<file path="src/rtl/yangmips_defines.sv">
// Shared yangMIPS definitions: divider state encodings, handshake levels and word widths.
package yangmips_defines;

    localparam int unsigned WORD_W  = 32;
    localparam int unsigned DWORD_W = 64;

    typedef enum logic [1:0] {
        DIV_FREE   = 2'b00,
        DIV_BYZERO = 2'b01,
        DIV_ON     = 2'b10,
        DIV_END    = 2'b11
    } div_state_e;

    localparam logic DIV_START            = 1'b1;
    localparam logic DIV_STOP             = 1'b0;
    localparam logic DIV_RESULT_READY     = 1'b1;
    localparam logic DIV_RESULT_NOT_READY = 1'b0;

endpackage

</file>
<file path="src/rtl/yangmips_div.sv">
// Multi-cycle radix-2 restoring divider for DIV/DIVU; result is {remainder, quotient}.
module yangmips_div
    import yangmips_defines::*;
#(
    parameter int unsigned DATA_W = WORD_W
) (
    input  logic                  clk,
    input  logic                  rst,
    input  logic                  signed_div_i,
    input  logic [DATA_W-1:0]     opdata1_i,
    input  logic [DATA_W-1:0]     opdata2_i,
    input  logic                  start_i,
    input  logic                  annul_i,
    output logic [2*DATA_W-1:0]   result_o,
    output logic                  ready_o
);

    localparam int unsigned CNT_W = $clog2(DATA_W + 1);
    localparam logic [CNT_W-1:0] CNT_LAST = CNT_W'(DATA_W);

    div_state_e state_q, state_d;

    logic [CNT_W-1:0]    cnt_q, cnt_d;
    logic [2*DATA_W:0]   work_q, work_d;
    logic [DATA_W-1:0]   divisor_q, divisor_d;
    logic                signed_q, signed_d;
    logic                sign1_q, sign1_d;
    logic                sign2_q, sign2_d;
    logic [2*DATA_W-1:0] result_q, result_d;
    logic                ready_q, ready_d;

    logic [DATA_W-1:0]   op1_abs, op2_abs;
    logic [DATA_W:0]     diff;
    logic [DATA_W-1:0]   quo, rem;

    // State register and datapath flops
    always_ff @(posedge clk) begin
        if (rst) begin
            state_q   <= DIV_FREE;
            cnt_q     <= '0;
            work_q    <= '0;
            divisor_q <= '0;
            signed_q  <= 1'b0;
            sign1_q   <= 1'b0;
            sign2_q   <= 1'b0;
            result_q  <= '0;
            ready_q   <= DIV_RESULT_NOT_READY;
        end else begin
            state_q   <= state_d;
            cnt_q     <= cnt_d;
            work_q    <= work_d;
            divisor_q <= divisor_d;
            signed_q  <= signed_d;
            sign1_q   <= sign1_d;
            sign2_q   <= sign2_d;
            result_q  <= result_d;
            ready_q   <= ready_d;
        end
    end

    // Next-state logic
    always_comb begin
        state_d = state_q;
        if (annul_i) begin
            state_d = DIV_FREE;
        end else begin
            unique case (state_q)
                DIV_FREE: begin
                    if (start_i == DIV_START) begin
                        state_d = (opdata2_i == '0) ? DIV_BYZERO : DIV_ON;
                    end
                end
                DIV_BYZERO: state_d = DIV_END;
                DIV_ON: begin
                    if (cnt_q == CNT_LAST) begin
                        state_d = DIV_END;
                    end
                end
                DIV_END: begin
                    if (start_i == DIV_STOP) begin
                        state_d = DIV_FREE;
                    end
                end
                default: state_d = DIV_FREE;
            endcase
        end
    end

    assign op1_abs = (signed_div_i && opdata1_i[DATA_W-1]) ? -opdata1_i : opdata1_i;
    assign op2_abs = (signed_div_i && opdata2_i[DATA_W-1]) ? -opdata2_i : opdata2_i;
    assign diff    = work_q[2*DATA_W:DATA_W] - {1'b0, divisor_q};

    always_comb begin
        quo = work_q[DATA_W-1:0];
        rem = work_q[2*DATA_W:DATA_W+1];
        if (signed_q && (sign1_q ^ sign2_q)) begin
            quo = -work_q[DATA_W-1:0];
        end
        if (signed_q && sign1_q) begin
            rem = -work_q[2*DATA_W:DATA_W+1];
        end
    end

    // Datapath and registered-output next values
    always_comb begin
        cnt_d     = cnt_q;
        work_d    = work_q;
        divisor_d = divisor_q;
        signed_d  = signed_q;
        sign1_d   = sign1_q;
        sign2_d   = sign2_q;
        result_d  = result_q;
        ready_d   = ready_q;
        if (annul_i) begin
            cnt_d    = '0;
            result_d = '0;
            ready_d  = DIV_RESULT_NOT_READY;
        end else begin
            unique case (state_q)
                DIV_FREE: begin
                    result_d = '0;
                    ready_d  = DIV_RESULT_NOT_READY;
                    if (start_i == DIV_START && opdata2_i != '0) begin
                        cnt_d     = '0;
                        // Dividend sits one bit up so its MSB enters the compare window on the
                        // first step; remainder then lands at the top after DATA_W steps.
                        work_d    = {{DATA_W{1'b0}}, op1_abs, 1'b0};
                        divisor_d = op2_abs;
                        signed_d  = signed_div_i;
                        sign1_d   = opdata1_i[DATA_W-1];
                        sign2_d   = opdata2_i[DATA_W-1];
                    end
                end
                DIV_BYZERO: begin
                    result_d = '0;
                    ready_d  = DIV_RESULT_READY;
                end
                DIV_ON: begin
                    if (cnt_q != CNT_LAST) begin
                        if (diff[DATA_W]) begin
                            work_d = {work_q[2*DATA_W-1:0], 1'b0};
                        end else begin
                            work_d = {diff[DATA_W-1:0], work_q[DATA_W-1:0], 1'b1};
                        end
                        cnt_d = cnt_q + CNT_W'(1);
                    end else begin
                        result_d = {rem, quo};
                        ready_d  = DIV_RESULT_READY;
                    end
                end
                DIV_END: begin
                    if (start_i == DIV_STOP) begin
                        result_d = '0;
                        ready_d  = DIV_RESULT_NOT_READY;
                    end
                end
                default: begin
                    result_d = '0;
                    ready_d  = DIV_RESULT_NOT_READY;
                end
            endcase
        end
    end

    assign result_o = result_q;
    assign ready_o  = ready_q;

endmodule

</file>
<file path="config.mk">
export PLATFORM = ihp-sg13g2
export DESIGN_NAME = yangmips_div
export DESIGN_NICKNAME = d
export VERILOG_FILES = /design/src/rtl/yangmips_defines.sv /design/src/rtl/yangmips_div.sv
export SDC_FILE = /design/constraint.sdc
export NUM_CORES = 1
export LEC_CHECK = 0
export ABC_AREA = 0
export ABC_CLOCK_PERIOD_IN_PS = 2300
export BUFFER_PORTS_ARGS = -buffer_cell sg13g2_buf_2
export CAP_MARGIN = 30
export CORE_MARGIN = 20
export CORE_UTILIZATION = 31
export DETAILED_ROUTE_END_ITERATION = 7
export GPL_TIMING_DRIVEN = 0
export PLACE_DENSITY_LB_ADDON = 0.08
export SYNTH_ARGS = -nofsm -noshare
export SYNTH_HDL_FRONTEND = slang
export SYNTH_SLANG_ARGS = --single-unit
</file>
<file path="constraint.sdc">
create_clock -name clk -period 2.3 [get_ports clk]
set_input_delay 0.115 -clock clk [delete_from_list [all_inputs] [get_ports clk]]
set_output_delay 0.115 -clock clk [all_outputs]
set_load 0.02 [all_outputs]
</file>
Yosys cells after proc, flatten, opt, wreduce, memory -nomap -nowiden
Cells that the tools add are included.
{ "totals": {"output_inout_bits": 65, "input_bits": 69, "reg_bits": 173, "wordCells": 66} }
{ "op_classes": {"mux": 22, "reduce_logical": 16, "addsub": 6, "n_eq_ne": 11, "n_bitwise": 2} }
{ "ops": {"columns": ["op", "n"], "rows": [
  ["two-way mux 65 bit", 3],
  ["case mux 64 bit (3 select lines)", 1],
  ["case mux 65 bit (2 select lines)", 1],
  ["two-way mux 32 bit", 4],
  ["two-way mux 64 bit", 2],
  ["negation 32 bit", 4],
  ["subtractor 33 x 32 -> 33 bit", 1],
  ["zero test 32 bit", 1],
  ["nonzero test 32 bit", 1],
  ["two-way mux 6 bit", 2],
  ["!= test 2 bit (second input constant)", 6],
  ["case mux 6 bit (2 select lines)", 1],
  ["AND reduction 3 bit", 3],
  ["two-way mux 2 bit", 4],
  ["case mux 2 bit (4 select lines)", 1],
  ["adder 6 x 1 -> 6 bit (second input constant)", 1],
  ["equality test 6 bit (second input constant)", 1],
  ["!= test 6 bit (second input constant)", 1],
  ["logical AND 1 bit", 5],
  ["equality test 2 bit (second input constant)", 2],
  ["case mux 1 bit (4 select lines)", 1],
  ["AND reduction 4 bit", 1],
  ["OR reduction 2 bit", 2],
  ["equality test 2 x 1 -> 1 bit (second input constant)", 1],
  ["other kinds (6)", 7]
]} }

Longest topological paths before layout
Gate-level depths: netlist of the first run.
{ "logic_depth": {"ltp_word": 5, "ltp_mapped": 19, "mapped_depth_nobuf": 11} }

Worst setup path after synthesis of the first run
No wires, ideal clock.
{ "synth_path": {"kind": "register -> register", "from": "register work_q[41]", "to": "register work_q[49]", "slack_ns": 0.142, "arrival_time_ns": 2.023, "stages_incl_launch_ff": 19, "cell_sequence": "dfrbpq_1 -> buf_16 -> nand2b_2 -> nand3_1 -> nand4_1 -> a221oi_1 -> buf_2 -> o21ai_1 -> buf_4 -> a21o_2 -> buf_8 -> a221oi_1 -> nor4_2 -> buf_8 -> or2_2 -> buf_16 -> buf_16 -> a221oi_1 -> nand4_1"} }
{ "synth_via": {"elab_chain_cells": 4} }
{ "synth_rtl": {"columns": ["item", "line_no", "text"], "rows": [
  ["start: declaration", "yangmips_div.sv:24", "logic [2*DATA_W:0] work_q, work_d;"],
  ["start signal: assignment", "yangmips_div.sv:51", "work_q <= work_d;"],
  ["subtractor 33 x 32 -> 33 bit", "yangmips_div.sv:91", "assign diff = work_q[2*DATA_W:DATA_W] - {1'b0, divisor_q};"],
  ["two-way mux 65 bit", "yangmips_div.sv:140", "if (diff[DATA_W]) begin"],
  ["two-way mux 65 bit", "yangmips_div.sv:139", "if (cnt_q != CNT_LAST) begin"],
  ["case mux 65 bit (2 select lines)", "yangmips_div.sv:119", "unique case (state_q)"]
]} }
No other way between the ends. The select of a mux whose other input is x is not followed.
A chain may end at the register's enable or synchronous reset.

Final worst setup path of the first run
{ "layout_path": {"from": "register divisor_q[8]", "to": "register work_q[48]"} }
{ "layout_via": {"elab_chain_cells": 4} }
{ "layout_rtl": {"columns": ["item", "line_no", "text"], "rows": [
  ["start: declaration", "yangmips_div.sv:25", "logic [DATA_W-1:0] divisor_q, divisor_d;"],
  ["start signal: assignment", "yangmips_div.sv:52", "divisor_q <= divisor_d;"],
  ["subtractor 33 x 32 -> 33 bit", "yangmips_div.sv:91", null],
  ["two-way mux 65 bit", "yangmips_div.sv:140", null],
  ["two-way mux 65 bit", "yangmips_div.sv:139", null],
  ["case mux 65 bit (2 select lines)", "yangmips_div.sv:119", null]
]} }
No other way between the ends. The select of a mux whose other input is x is not followed.

==> results of run 1 <==
metrics by stage:
step                utilization [%]  area, um^2  hold WS [ns]  setup WS (ns)  power, mW
detailed placement             35.6       29200         0.276         -0.753       5.54
global route                   41.0       33600       0.00231         -0.460       10.5
floorplan                         -       27200         0.221          0.142       5.13
global placement               34.5       28200         0.273         -0.441       5.47
CTS                            39.7       32600       0.00823         -0.266       10.1
finish                         41.0       33600        0.0700         -0.336       10.2
worst min-delay path, delay by kind of cell:
family | cells | cell delay (ns)
buffers and inverters | 1 | 0.09
AO/OA/AOI/OAI | 1 | 0.07
AND/OR/NAND/NOR | 1 | 0.05
registers in the layout, summed over array words and instances, names as in the netlist:
name / count
work_q: 65
result_o: 64
divisor_q: 32
cnt_q: 6
state_q: 2
ready_o: 1
sign1_q: 1
sign2_q: 1
signed_q: 1
path summary, 6_finish.rpt:
kind,slack (ns),to,start
worst max-delay path,-0.34,work_q[48]$_SDFFE_PP0P_,divisor_q[8]$_SDFFE_PP0P_
worst min-delay path,0.07,ready_o$_SDFFE_PP0P_,start_i
worst max register to register,-0.34,work_q[48]$_SDFFE_PP0P_,divisor_q[8]$_SDFFE_PP0P_
worst min register to register,0.28,result_o[62]$_SDFFE_PP0P_,result_o[62]$_SDFFE_PP0P_
power by group:
part	total, mW	switching [mW]	internal [mW]
sequential	4.20	0.0300	4.17
clock	4.38	1.28	3.10
combinational	1.60	0.858	0.744
total	10.2	2.16	8.02
metal layers:
metal | part of all wire, % | wire length (um) | track usage (%)
Metal2 | 47 | 38000 | 21.3
Metal3 | 49 | 39500 | 17.4
Metal4 | 3.7 | 2980 | 0.228
Metal5 | 0.23 | 183 | 0.0602
kinds of logic after synthesis:
logic type | after synthesis | synth area share [%]
and+or+nand+nor | 869 | 29.9
AOI/OAI and AO/OA | 368 | 14.4
buffers and inverters | 325 | 13.8
DFF | 173 | 32.7
xor gates and xnor gates | 153 | 8.57
muxes | 8 | 0.560
other | 1 | 0.0280
area by class of cell:
type / instances / area (um^2)
clock inverter: 13 / 70.8
clock buffer: 49 / 2220
sequential: 173 / 8500
multi-input combinational: 1398 / 14100
inverter: 69 / 381
timing repair buffer: 389 / 4140
tie: 173 / 1260
buffer: 236 / 2980
fill: 5285 / 48300
cells in the mapped netlist (all sizes together):
library cell	n	share of area, %
a21o	15	0.74
a21oi	154	5.5
a221oi	45	2.5
a22oi	43	1.8
and2	25	0.88
and3	2	0.098
and4	4	0.22
buf	256	12
dfrbpq	173	33
inv	69	1.5
mux2	8	0.56
nand2	243	6.8
nand2b	38	1.4
nand3	77	2.7
nand3b	12	0.59
nand4	85	3.6
nor2	167	4.7
nor2b	44	1.6
nor3	55	2.0
nor4	77	3.7
o21ai	111	3.9
or2	22	0.78
or3	5	0.25
or4	13	0.73
tiehi	1	0.028
xnor2	105	5.9
xor2	48	2.7
repair_timing:
item,in CTS,in global routing
hold buffers,2,11
pin swaps,54,74
resized for setup,110,83
setup buffers,58,72
endpoints found under the hold margin,2,11
endpoints found under the setup margin,66,83
==> Implementation_results.wiki, run 1 <==
{| class="wikitable"
! Metric !! Value
|-
| Status || complete, but fails checks
|-
| Violated checks || max-fanout violations, negative setup slack
|-
| Flip-flop and latch count after synthesis || 173
|-
| Count of cell instances traversed by the critical path || 17
|-
| Total count of max-transition violations in the final report || 0
|-
| Most frequent cells in the layout || buf_1 (327), nand2_1 (237), tiehi (173)
|-
| CTS max path bufs || 3
|-
| Post-detailed-route DRC marker count || 0
|-
| Critical path fanouts, max || 5
|-
| Instance count after placement with tap cells included || 2,318
|-
| Number of cells on the worst reg-to-reg path || 17
|-
| Peak supply drop || 9370 uV
|-
| Post-route clock skew || 0.0123 ns
|-
| Number of clock buffers inserted by TritonCTS || 49
|-
| Count of max-cap constraint violations || 0
|-
| Biggest cell delay along the critical path || 0.23 ns
|-
| Distinct cells, synth || 40
|-
| Wirelength per Cell || 32.3 um
|-
| Global-route wire length before repair || 116 mm
|-
| Post-Route WL || 80.7 mm
|-
| Num ports || 134
|-
| Port Buffer Count || 117
|-
| Hold violation total from the final report || 0
|-
| Total gr overflow || 0
|-
| Type of origin of the critical path || flip-flop
|-
| Cell at the root of the clock tree || buf_16
|-
| Post-route minimum period || 2.64 ns
|-
| Most frequent standard cell in the layout excluding fill and tap cells || buf_1
|-
| Highest Clock Rate || 379 MHz
|-
| Data arrival time at the worst-slack endpoint || 2.76 ns
|-
| Via/cell ratio || 6.03
|-
| Transition time of the tightest slew-check pin || 0.413 ns
|-
| Leakage Power || 3220 nW
|-
| Kind of critical path || reg -> reg
|-
| Path type of the worst min-delay path || in -> reg
|-
| Die area || 108,000 um^2
|-
| Mean instance size in the synthesized netlist || 13.7 um^2
|-
| Detailed Place HPWL || 65.8 mm
|-
| Final number of setup-violating endpoints || 37
|-
| Clock tree from TritonCTS || done
|-
| Starting Density || 31.6%
|-
| Largest net degree at the start of global routing || 17
|-
| Inserted tap cell count || 0
|-
| Final period util || 115%
|-
| Clock Latency Late Sink || 0.31 ns
|-
| List of cells traversed by the critical path || buf_8 -> nand2b_1 -> nand4_1 -> nor4_2 -> a21oi_2 -> o21ai_1 -> buf_4 -> a21o_2 -> nand4_1 -> o21ai_1 -> buf_8 -> buf_2 -> nor2_2 -> buf_8 -> buf_16 -> mux2_1 -> nand4_1
|-
| Final-layout setup total negative slack || -8.25 ns
|-
| Final std cells w/o fill || 2,500
|-
| Drt first pass iters || 5
|-
| Delay-heaviest family, CP || simple AND/OR/NAND/NOR gates
|-
| Register area share after synthesis || 32.7%
|-
| Growth of design area from synthesis to finish || 29.6%
|-
| Final worst slack || -0.336 ns
|-
| Overall die width || 329 um
|-
| Detailed router's first-iteration violation count || 969
|-
| PD cells || 303 nW/um^2
|-
| CTS H-Tree Depth || 5
|-
| Buffers and inverters on the worst path || 6
|-
| Mapped cell area || 25,900 um^2
|-
| Gate count after technology mapping || 1,897
|-
| DIE HEIGHT || 329 um
|-
| Final #Nets || 2,558
|-
| Hold Crit Depth || 3
|-
| Via count || 15,081
|-
| Synthesis warning total || 1
|-
| Clock slew at reported path FFs || 0.02 ns
|-
| Core region area || 81,900 um^2
|-
| GR Util All Layers || 9.66%
|-
| Worst slew margin relative to its limit || 83.5%
|-
| Clock sink count || 173
|-
| Crit end category || flip-flop
|-
| Num rows || 75
|-
| Ant diodes || 0
|-
| Required time at the endpoint of the critical path || 2.43 ns
|-
| Unrepaired setup endpoints after global routing || yes
|-
| Ratio of cells with drive above 1 in the final layout || 16.5%
|-
| Max-fanout violation count || 1
|-
| Number of global-route vias before repair || 14,980
|-
| Number of nets with antenna violations after routing || 0
|-
| RePlAce Congestion || 0.488
|-
| Cell with the largest stage delay on the worst path || o21ai_1
|-
| Number of antenna violations at the first check in global routing || 0
|}
No activity file was read; power rests on OpenSTA's default activity.
==> run 2, diff against run 1 <==
--- a/config.mk
+++ b/config.mk
@@ -9,6 +9,7 @@
 export ABC_CLOCK_PERIOD_IN_PS = 2300
 export BUFFER_PORTS_ARGS = -buffer_cell sg13g2_buf_2
 export CAP_MARGIN = 30
+export CORE_ASPECT_RATIO = 1.25
 export CORE_MARGIN = 20
 export CORE_UTILIZATION = 31
 export DETAILED_ROUTE_END_ITERATION = 7
==> run 2 against run 1 <==
Net effect: hold slack got worse by 0.026 ns; the flow still finishes with violations (max-fanout violations, negative setup slack); via count is 5.1% higher; maximum frequency up 3.7%; register-to-register slack gained 0.09 ns; non-clock buffer count rose by 45; critical path depth up 3; flip-flop and latch count is the same; final cell count increased by 1.8%.
==> Implementation_results.wiki, run 2 (same netlist as run 1, synthesis figures left out) <==
{| class="wikitable"
! Metric !! Value
|-
| Post-detailed-route DRC marker count || 0 (unchanged)
|-
| Highest Clock Rate || 393 MHz (was 379 MHz)
|-
| Number of global-route vias before repair || 15,325 (was 14,980)
|-
| Number of flip-flops in the largest register || 65 (unchanged)
|-
| Global-route wire length before repair || 123 mm (was 116 mm)
|-
| Clock sink count || 173 (unchanged)
|-
| Data arrival time at the worst-slack endpoint || 2.69 ns (was 2.76 ns)
|-
| Violated checks || max-fanout violations, negative setup slack (unchanged)
|-
| Worst slew margin relative to its limit || 84.0% (was 83.5%)
|-
| Total gr overflow || 0 (unchanged)
|-
| Detailed Place HPWL || 68.8 mm (was 65.8 mm)
|-
| Core region area || 82,000 um^2 (was 81,900 um^2)
|-
| Final worst slack || -0.242 ns (was -0.336 ns)
|-
| Count of fill cells added during filler insertion || 5,264 (was 5,285)
|-
| Number of clock buffers inserted by TritonCTS || 49 (unchanged)
|-
| Total power of the final layout || 10.3 mW (was 10.2 mW)
|-
| Final number of setup-violating endpoints || 29 (was 37)
|-
| Drt first pass iters || 5 (unchanged)
|-
| Type of origin of the critical path || flip-flop (unchanged)
|-
| Final std cells w/o fill || 2,545 (was 2,500)
|-
| Post-route minimum period || 2.54 ns (was 2.64 ns)
|-
| Num ports || 134 (unchanged)
|-
| Overall die width || 299 um (was 329 um)
|-
| Num rows || 84 (was 75)
|-
| Most frequent cells in the layout || buf_1 (369), nand2_1 (237), tiehi (173) (was buf_1 (327), nand2_1 (237), tiehi (173))
|-
| Wire length on Metal2 || 45.1 mm (was 38.0 mm)
|-
| Die area || 108,000 um^2 (about the same)
|-
| Critical path fanouts, max || 4 (was 5)
|-
| Clock tree from TritonCTS || done (unchanged)
|-
| Growth of design area from synthesis to finish || 31.5% (was 29.6%)
|-
| Most frequent standard cell in the layout excluding fill and tap cells || buf_1 (unchanged)
|-
| Port Buffer Count || 117 (unchanged)
|-
| CTS H-Tree Depth || 5 (unchanged)
|-
| Required time at the endpoint of the critical path || 2.45 ns (was 2.43 ns)
|-
| Area post-placement || 29,200 um^2 (unchanged)
|-
| Final #Nets || 2,603 (was 2,558)
|-
| Wirelength per Cell || 33.8 um (was 32.3 um)
|-
| Transition time of the tightest slew-check pin || 0.402 ns (was 0.413 ns)
|-
| Post-route clock skew || 0.00992 ns (was 0.0123 ns)
|-
| Area of all placed cells without fillers || 34,100 um^2 (was 33,600 um^2)
|-
| CTS max path bufs || 3 (unchanged)
|-
| Count of max-cap constraint violations || 0 (unchanged)
|-
| PD cells || 302 nW/um^2 (was 303 nW/um^2)
|-
| Leakage Power || 3210 nW (was 3220 nW)
|-
| Number of nets with antenna violations after routing || 0 (unchanged)
|-
| RePlAce Congestion || 0.540 (was 0.488)
|-
| Cell at the root of the clock tree || buf_16 (unchanged)
|-
| Status || complete, but fails checks (unchanged)
|-
| Max-fanout violation count || 1 (unchanged)
|-
| Starting Density || 31.6% (about the same)
|-
| Via/cell ratio || 6.23 (was 6.03)
|-
| GR Util All Layers || 10.3% (was 9.66%)
|-
| Instance count after placement with tap cells included || 2,318 (unchanged)
|-
| Number of antenna violations at the first check in global routing || 0 (unchanged)
|-
| Kind of critical path || reg -> reg (unchanged)
|-
| Clock slew at reported path FFs || 0.02 ns (about the same)
|-
| Hold violation total from the final report || 0 (unchanged)
|-
| Path type of the worst min-delay path || in -> reg (unchanged)
|-
| Via count || 15,853 (was 15,081)
|-
| Area taken by multi-input logic gates || 14,200 um^2 (was 14,100 um^2)
|-
| Largest net degree at the start of global routing || 17 (unchanged)
|-
| Ratio of cells with drive above 1 in the final layout || 17.2% (was 16.5%)
|-
| Register ranked first by flip-flop count || work_q (unchanged)
|-
| DIE HEIGHT || 363 um (was 329 um)
|-
| Length of routed Metal4 wiring || 6.13 mm (was 2.98 mm)
|-
| Detailed router's first-iteration violation count || 1,036 (was 969)
|-
| Min Hold Slack || 0.0437 ns (was 0.0700 ns)
|-
| Crit end category || flip-flop (unchanged)
|-
| Inserted tap cell count || 0 (unchanged)
|-
| Clock Latency Late Sink || 0.30 ns (was 0.31 ns)
|-
| Total count of max-transition violations in the final report || 0 (unchanged)
|-
| Final period util || 111% (was 115%)
|-
| Ant diodes || 0 (unchanged)
|-
| Combined flip-flop and latch cell area || 8500 um^2 (about the same)
|-
| Pre-CTS setup slack || -1.02 ns (was -0.753 ns)
|-
| Peak supply drop || 5110 uV (was 9370 uV)
|-
| Detail Route Metal3 WL || 34.6 mm (was 39.5 mm)
|-
| Post-Route WL || 85.9 mm (was 80.7 mm)
|-
| Unrepaired setup endpoints after global routing || yes (unchanged)
|}
==> run 2: cell types whose count changed in the layout (fill, tap and decap cells not counted), moves of 5 or more <==
cell           previous run  this run
buf_4                    32        40
nor4_1                   62        57
dlygate4sd3_1            13         2
buf_2                   164       171
buf_8                    67        61
buf_16                   71        76
nor4_2                   15        20
buf_1                   327       369
==> run 2: report_power, final <==
group | internal (mW) | total, mW | switching, mW
logic | 0.771 | 1.69 | 0.918
registers | 4.17 | 4.20 | 0.0243
clock network | 3.10 | 4.40 | 1.29
==> run 2: worst paths after layout <==
| check | from | endpoint | slack (ns) | cells past startpoint |
|---|---|---|---|---|
| max | divisor_q[15]$_SDFFE_PP0P_ | work_q[53]$_SDFFE_PP0P_ | -0.24 | 20 |
| min | opdata1_i[31] | sign1_q$_SDFFE_PP0P_ | 0.04 | 3 |
| min reg2reg | result_o[55]$_SDFFE_PP0P_ | result_o[55]$_SDFFE_PP0P_ | 0.28 | 2 |
| max reg2reg | divisor_q[15]$_SDFFE_PP0P_ | work_q[53]$_SDFFE_PP0P_ | -0.24 | 20 |
==> run 2: layout make-up <==
class | instances | area share, %
multi-input combinational | 1398 | 41.5
sequential | 173 | 24.9
timing repair buffer | 433 | 13.4
buffer | 237 | 8.67
clock buffer | 49 | 6.52
tie | 173 | 3.68
inverter | 69 | 1.12
clock inverter | 13 | 0.208
==> run 2: layer usage <==
layer | share of wire (%) | vias to the layer above | global-route usage (%)
Metal1 | - | 7752 | -
Metal2 | 53 | 7409 | 26.8
Metal3 | 40 | 686 | 14.8
Metal4 | 7.1 | 6 | 0.755
Metal5 | 0.038 | - | 0
==> run 2: repair_timing <==
action	CTS	global route
pin swaps	78	90
setup endpoints to repair	66	87
resized for setup	154	74
setup buffers	145	62
endpoints found under the hold margin	2	0
hold buffers	2	0
==> run 2: worst max-delay path, cell delays in order, from the launching register on <==
cell and delay [ns]:
dfrbpq_2 0.19, buf_8 0.08, nor2b_2 0.08, nor4_2 0.18
buf_2 0.13, nand4_1 0.11, buf_1 0.10, o21ai_1 0.10
buf_4 0.15, a21o_2 0.14, a221oi_1 0.08, buf_2 0.11
nor4_2 0.16, buf_8 0.13, buf_16 0.07, buf_16 0.06
buf_1 0.09, buf_8 0.08, nor4_2 0.03, a221oi_1 0.14
nand4_1 0.18
==> run 2: metrics by stage <==
| step | TNS, ns | utilization (%) |
|---|---|---|
| after floorplan | 0 | - |
| after global placement | -12.92 | 34.4 |
| after detailed placement | -41.77 | 35.6 |
| after CTS | -3.10 | 40.6 |
| after global routing | -9.40 | 41.6 |
| final | -3.91 | 41.6 |
==> run 3, diff against run 2 <==
--- a/config.mk
+++ b/config.mk
@@ -6,12 +6,12 @@
 export NUM_CORES = 1
 export LEC_CHECK = 0
 export ABC_AREA = 0
-export ABC_CLOCK_PERIOD_IN_PS = 2300
+export ABC_CLOCK_PERIOD_IN_PS = 3000
 export BUFFER_PORTS_ARGS = -buffer_cell sg13g2_buf_2
 export CAP_MARGIN = 30
 export CORE_ASPECT_RATIO = 1.25
 export CORE_MARGIN = 20
-export CORE_UTILIZATION = 31
+export CORE_UTILIZATION = 45
 export DETAILED_ROUTE_END_ITERATION = 7
 export GPL_TIMING_DRIVEN = 0
 export PLACE_DENSITY_LB_ADDON = 0.08
==> constraint.sdc (replaced) <==
create_clock -name clk -period 3 [get_ports clk]
set_input_delay 0 -clock clk [delete_from_list [all_inputs] [get_ports clk]]
set_output_delay 0 -clock clk [all_outputs]
set_load 0.02 [all_outputs]
==> run 3 against run 2 <==
Net effect: the run ends with max-fanout violations unresolved; power shrank 35%; maximum frequency shrank 10%; setup slack gained 0.42 ns; critical endpoint is now work_q[41]$_SDFFE_PP0P_.
==> Implementation_results.wiki, run 3 (same netlist as run 1, synthesis figures left out) <==
{| class="wikitable"
! Metric !! Value
|-
| Largest net degree at the start of global routing || 17 (unchanged)
|-
| Register ranked first by flip-flop count || work_q (unchanged)
|-
| Hold violation total from the final report || 0 (unchanged)
|-
| Num ports || 134 (unchanged)
|-
| Count of max-cap constraint violations || 0 (unchanged)
|-
| Number of global-route vias before repair || 14,857 (was 15,325)
|-
| Drt first pass iters || 5 (unchanged)
|-
| Transition time of the tightest slew-check pin || 0.511 ns (was 0.402 ns)
|-
| Required time at the endpoint of the critical path || 3.22 ns (was 2.45 ns)
|-
| Area of all placed cells without fillers || 32,100 um^2 (was 34,100 um^2)
|-
| Post-Route WL || 74.7 mm (was 85.9 mm)
|-
| Cell at the root of the clock tree || buf_8 (was buf_16)
|-
| Total power of the final layout || 6.72 mW (was 10.3 mW)
|-
| Num rows || 70 (was 84)
|-
| Most frequent cells in the layout || buf_1 (259), nand2_1 (243), dfrbpq_1 (173), tiehi (173), buf_2 (169) (was buf_1 (369), nand2_1 (237), tiehi (173))
|-
| Total gr overflow || 0 (unchanged)
|-
| Wirelength per Cell || 30.4 um (was 33.8 um)
|-
| Most frequent standard cell in the layout excluding fill and tap cells || buf_1 (unchanged)
|-
| Clock sink count || 173 (unchanged)
|-
| Highest Clock Rate || 354 MHz (was 393 MHz)
|-
| Number of antenna violations at the first check in global routing || 0 (unchanged)
|-
| Core region area || 56,600 um^2 (was 82,000 um^2)
|-
| Post-route minimum period || 2.83 ns (was 2.54 ns)
|-
| Number of flip-flops in the largest register || 65 (unchanged)
|-
| Path type of the worst min-delay path || in -> reg (unchanged)
|-
| GR Util All Layers || 12.4% (was 10.3%)
|-
| CTS max path bufs || 3 (unchanged)
|-
| Growth of design area from synthesis to finish || 23.8% (was 31.5%)
|-
| Worst slew margin relative to its limit || 79.6% (was 84.0%)
|-
| Clock tree from TritonCTS || done (unchanged)
|-
| Die area || 78,500 um^2 (was 108,000 um^2)
|-
| Area post-placement || 29,200 um^2 (unchanged)
|-
| Number of clock buffers inserted by TritonCTS || 49 (unchanged)
|-
| Post-route clock skew || 0.0103 ns (was 0.00992 ns)
|-
| Detailed router's first-iteration violation count || 1,132 (was 1,036)
|-
| End-of-flow core utilization || 56.6% (was 41.6%)
|-
| Detailed Place HPWL || 60.8 mm (was 68.8 mm)
|-
| Starting Density || 45.8% (was 31.6%)
|-
| Max-fanout violation count || 1 (unchanged)
|-
| Ant diodes || 0 (unchanged)
|-
| Clock Latency Late Sink || 0.38 ns (was 0.30 ns)
|-
| Violated checks || max-fanout violations (was max-fanout violations, negative setup slack)
|-
| Number of nets with antenna violations after routing || 0 (unchanged)
|-
| Status || complete, but fails checks (unchanged)
|-
| Overall die width || 255 um (was 299 um)
|-
| Global-route wire length before repair || 111 mm (was 123 mm)
|-
| Critical path fanouts, max || 8 (was 4)
|-
| PD cells || 209 nW/um^2 (was 302 nW/um^2)
|-
| Data arrival time at the worst-slack endpoint || 3.05 ns (was 2.69 ns)
|-
| Port Buffer Count || 117 (unchanged)
|-
| Post-detailed-route DRC marker count || 0 (unchanged)
|-
| Type of origin of the critical path || flip-flop (unchanged)
|-
| Unrepaired setup endpoints after global routing || no (was yes)
|-
| Ratio of cells with drive above 1 in the final layout || 13.4% (was 17.2%)
|-
| Count of fill cells added during filler insertion || 3,285 (was 5,264)
|-
| CTS H-Tree Depth || 5 (unchanged)
|-
| Inserted tap cell count || 0 (unchanged)
|-
| Final #Nets || 2,518 (was 2,603)
|-
| DIE HEIGHT || 308 um (was 363 um)
|-
| Final number of setup-violating endpoints || 0 (was 29)
|-
| Crit end category || flip-flop (unchanged)
|-
| Total count of max-transition violations in the final report || 0 (unchanged)
|-
| Peak supply drop || 5420 uV (was 5110 uV)
|-
| Final-layout setup total negative slack || 0 ns (was -3.91 ns)
|-
| Via/cell ratio || 6.34 (was 6.23)
|-
| Clock slew at reported path FFs || 0.03 ns (was 0.02 ns)
|-
| Leakage Power || 1720 nW (was 3210 nW)
|-
| Kind of critical path || reg -> reg (unchanged)
|-
| Final period util || 94.2% (was 111%)
|-
| RePlAce Congestion || 0.547 (was 0.540)
|-
| Via count || 15,594 (was 15,853)
|}
[run 3: cell types whose count changed in the layout (fill, tap and decap cells not counted), moves of 10 or more]
cell,delta
nor3_2,-10
dfrbpq_1,+13
buf_1,-110
dfrbpq_2,-13
dlygate4sd3_1,+74
buf_4,-10
buf_8,+13
nor3_1,+10
buf_16,-50
[run 3: cell type report]
class	instances	area (um^2)	share of cell area [%]
clock inverters	13	70.8	0.221
inverters	69	377	1.18
plain buffers	256	3190	9.94
flip-flops and latches	173	8480	26.4
multi-input cells	1398	13900	43.3
repair buffers	329	3320	10.4
clock buffers	49	1500	4.69
tie cells	173	1260	3.91
[run 3: per-stage QoR]
| step | setup WS (ns) | hold slack, ns | cells |
|---|---|---|---|
| 2_1_floorplan | 0.842 | 0.106 | 2069 |
| 3_3_place_gp | 0.394 | 0.204 | 2186 |
| 3_5_place_dp | -0.139 | 0.212 | 2318 |
| 4_1_cts | 0.0279 | 0.00360 | 2456 |
| 5_1_grt | 0.0121 | 0.0224 | 2460 |
| 6_report | 0.174 | 0.0177 | 2460 |
[run 3: worst paths after layout]
kind | startpoint | to | slack [ns] | cells after the start
min reg2reg | result_o[56]$_SDFFE_PP0P_ | result_o[56]$_SDFFE_PP0P_ | 0.28 | 2
max reg2reg | work_q[51]$_SDFFE_PP0P_ | work_q[41]$_SDFFE_PP0P_ | 0.17 | 22
max | work_q[51]$_SDFFE_PP0P_ | work_q[41]$_SDFFE_PP0P_ | 0.17 | 22
min | opdata1_i[14] | work_q[15]$_SDFFE_PP0P_ | 0.02 | 5
[run 3: critical path, stage by stage (launching register included)]
cell	delay, ns
dfrbpq_1	0.20
buf_2	0.10
buf_1	0.18
nand2b_1	0.11
a21oi_1	0.09
nor2b_1	0.05
buf_2	0.10
a221oi_1	0.22
or2_1	0.13
buf_1	0.08
a21o_2	0.08
buf_8	0.08
a221oi_1	0.07
buf_2	0.12
nor4_2	0.16
buf_8	0.13
buf_16	0.07
buf_4	0.13
buf_16	0.09
buf_2	0.14
nor3_1	0.07
a221oi_1	0.09
nand4_1	0.16
[run 3: layer usage]
layer / routed length, um / track usage, %
Metal4: 7470 / 1.73
Metal2: 38800 / 33.4
Metal3: 28400 / 16.7
Metal5: 45 / 0
[run 3: repair_timing]
action                                 in CTS  in global routing
hold buffers                               76                  0
resized for setup                           3                 13
gates cloned                                0                  0
setup buffers                               0                  4
endpoints found under the hold margin      64                  0
setup endpoints to repair                   8                 23
pin swaps                                   0                  7
[run 3: report_power, final]
group	total [mW]	internal [mW]	switching [mW]
sequential	3.21	3.19	0.0142
clock	2.43	1.60	0.832
combinational	1.08	0.460	0.622
total	6.72	5.25	1.47
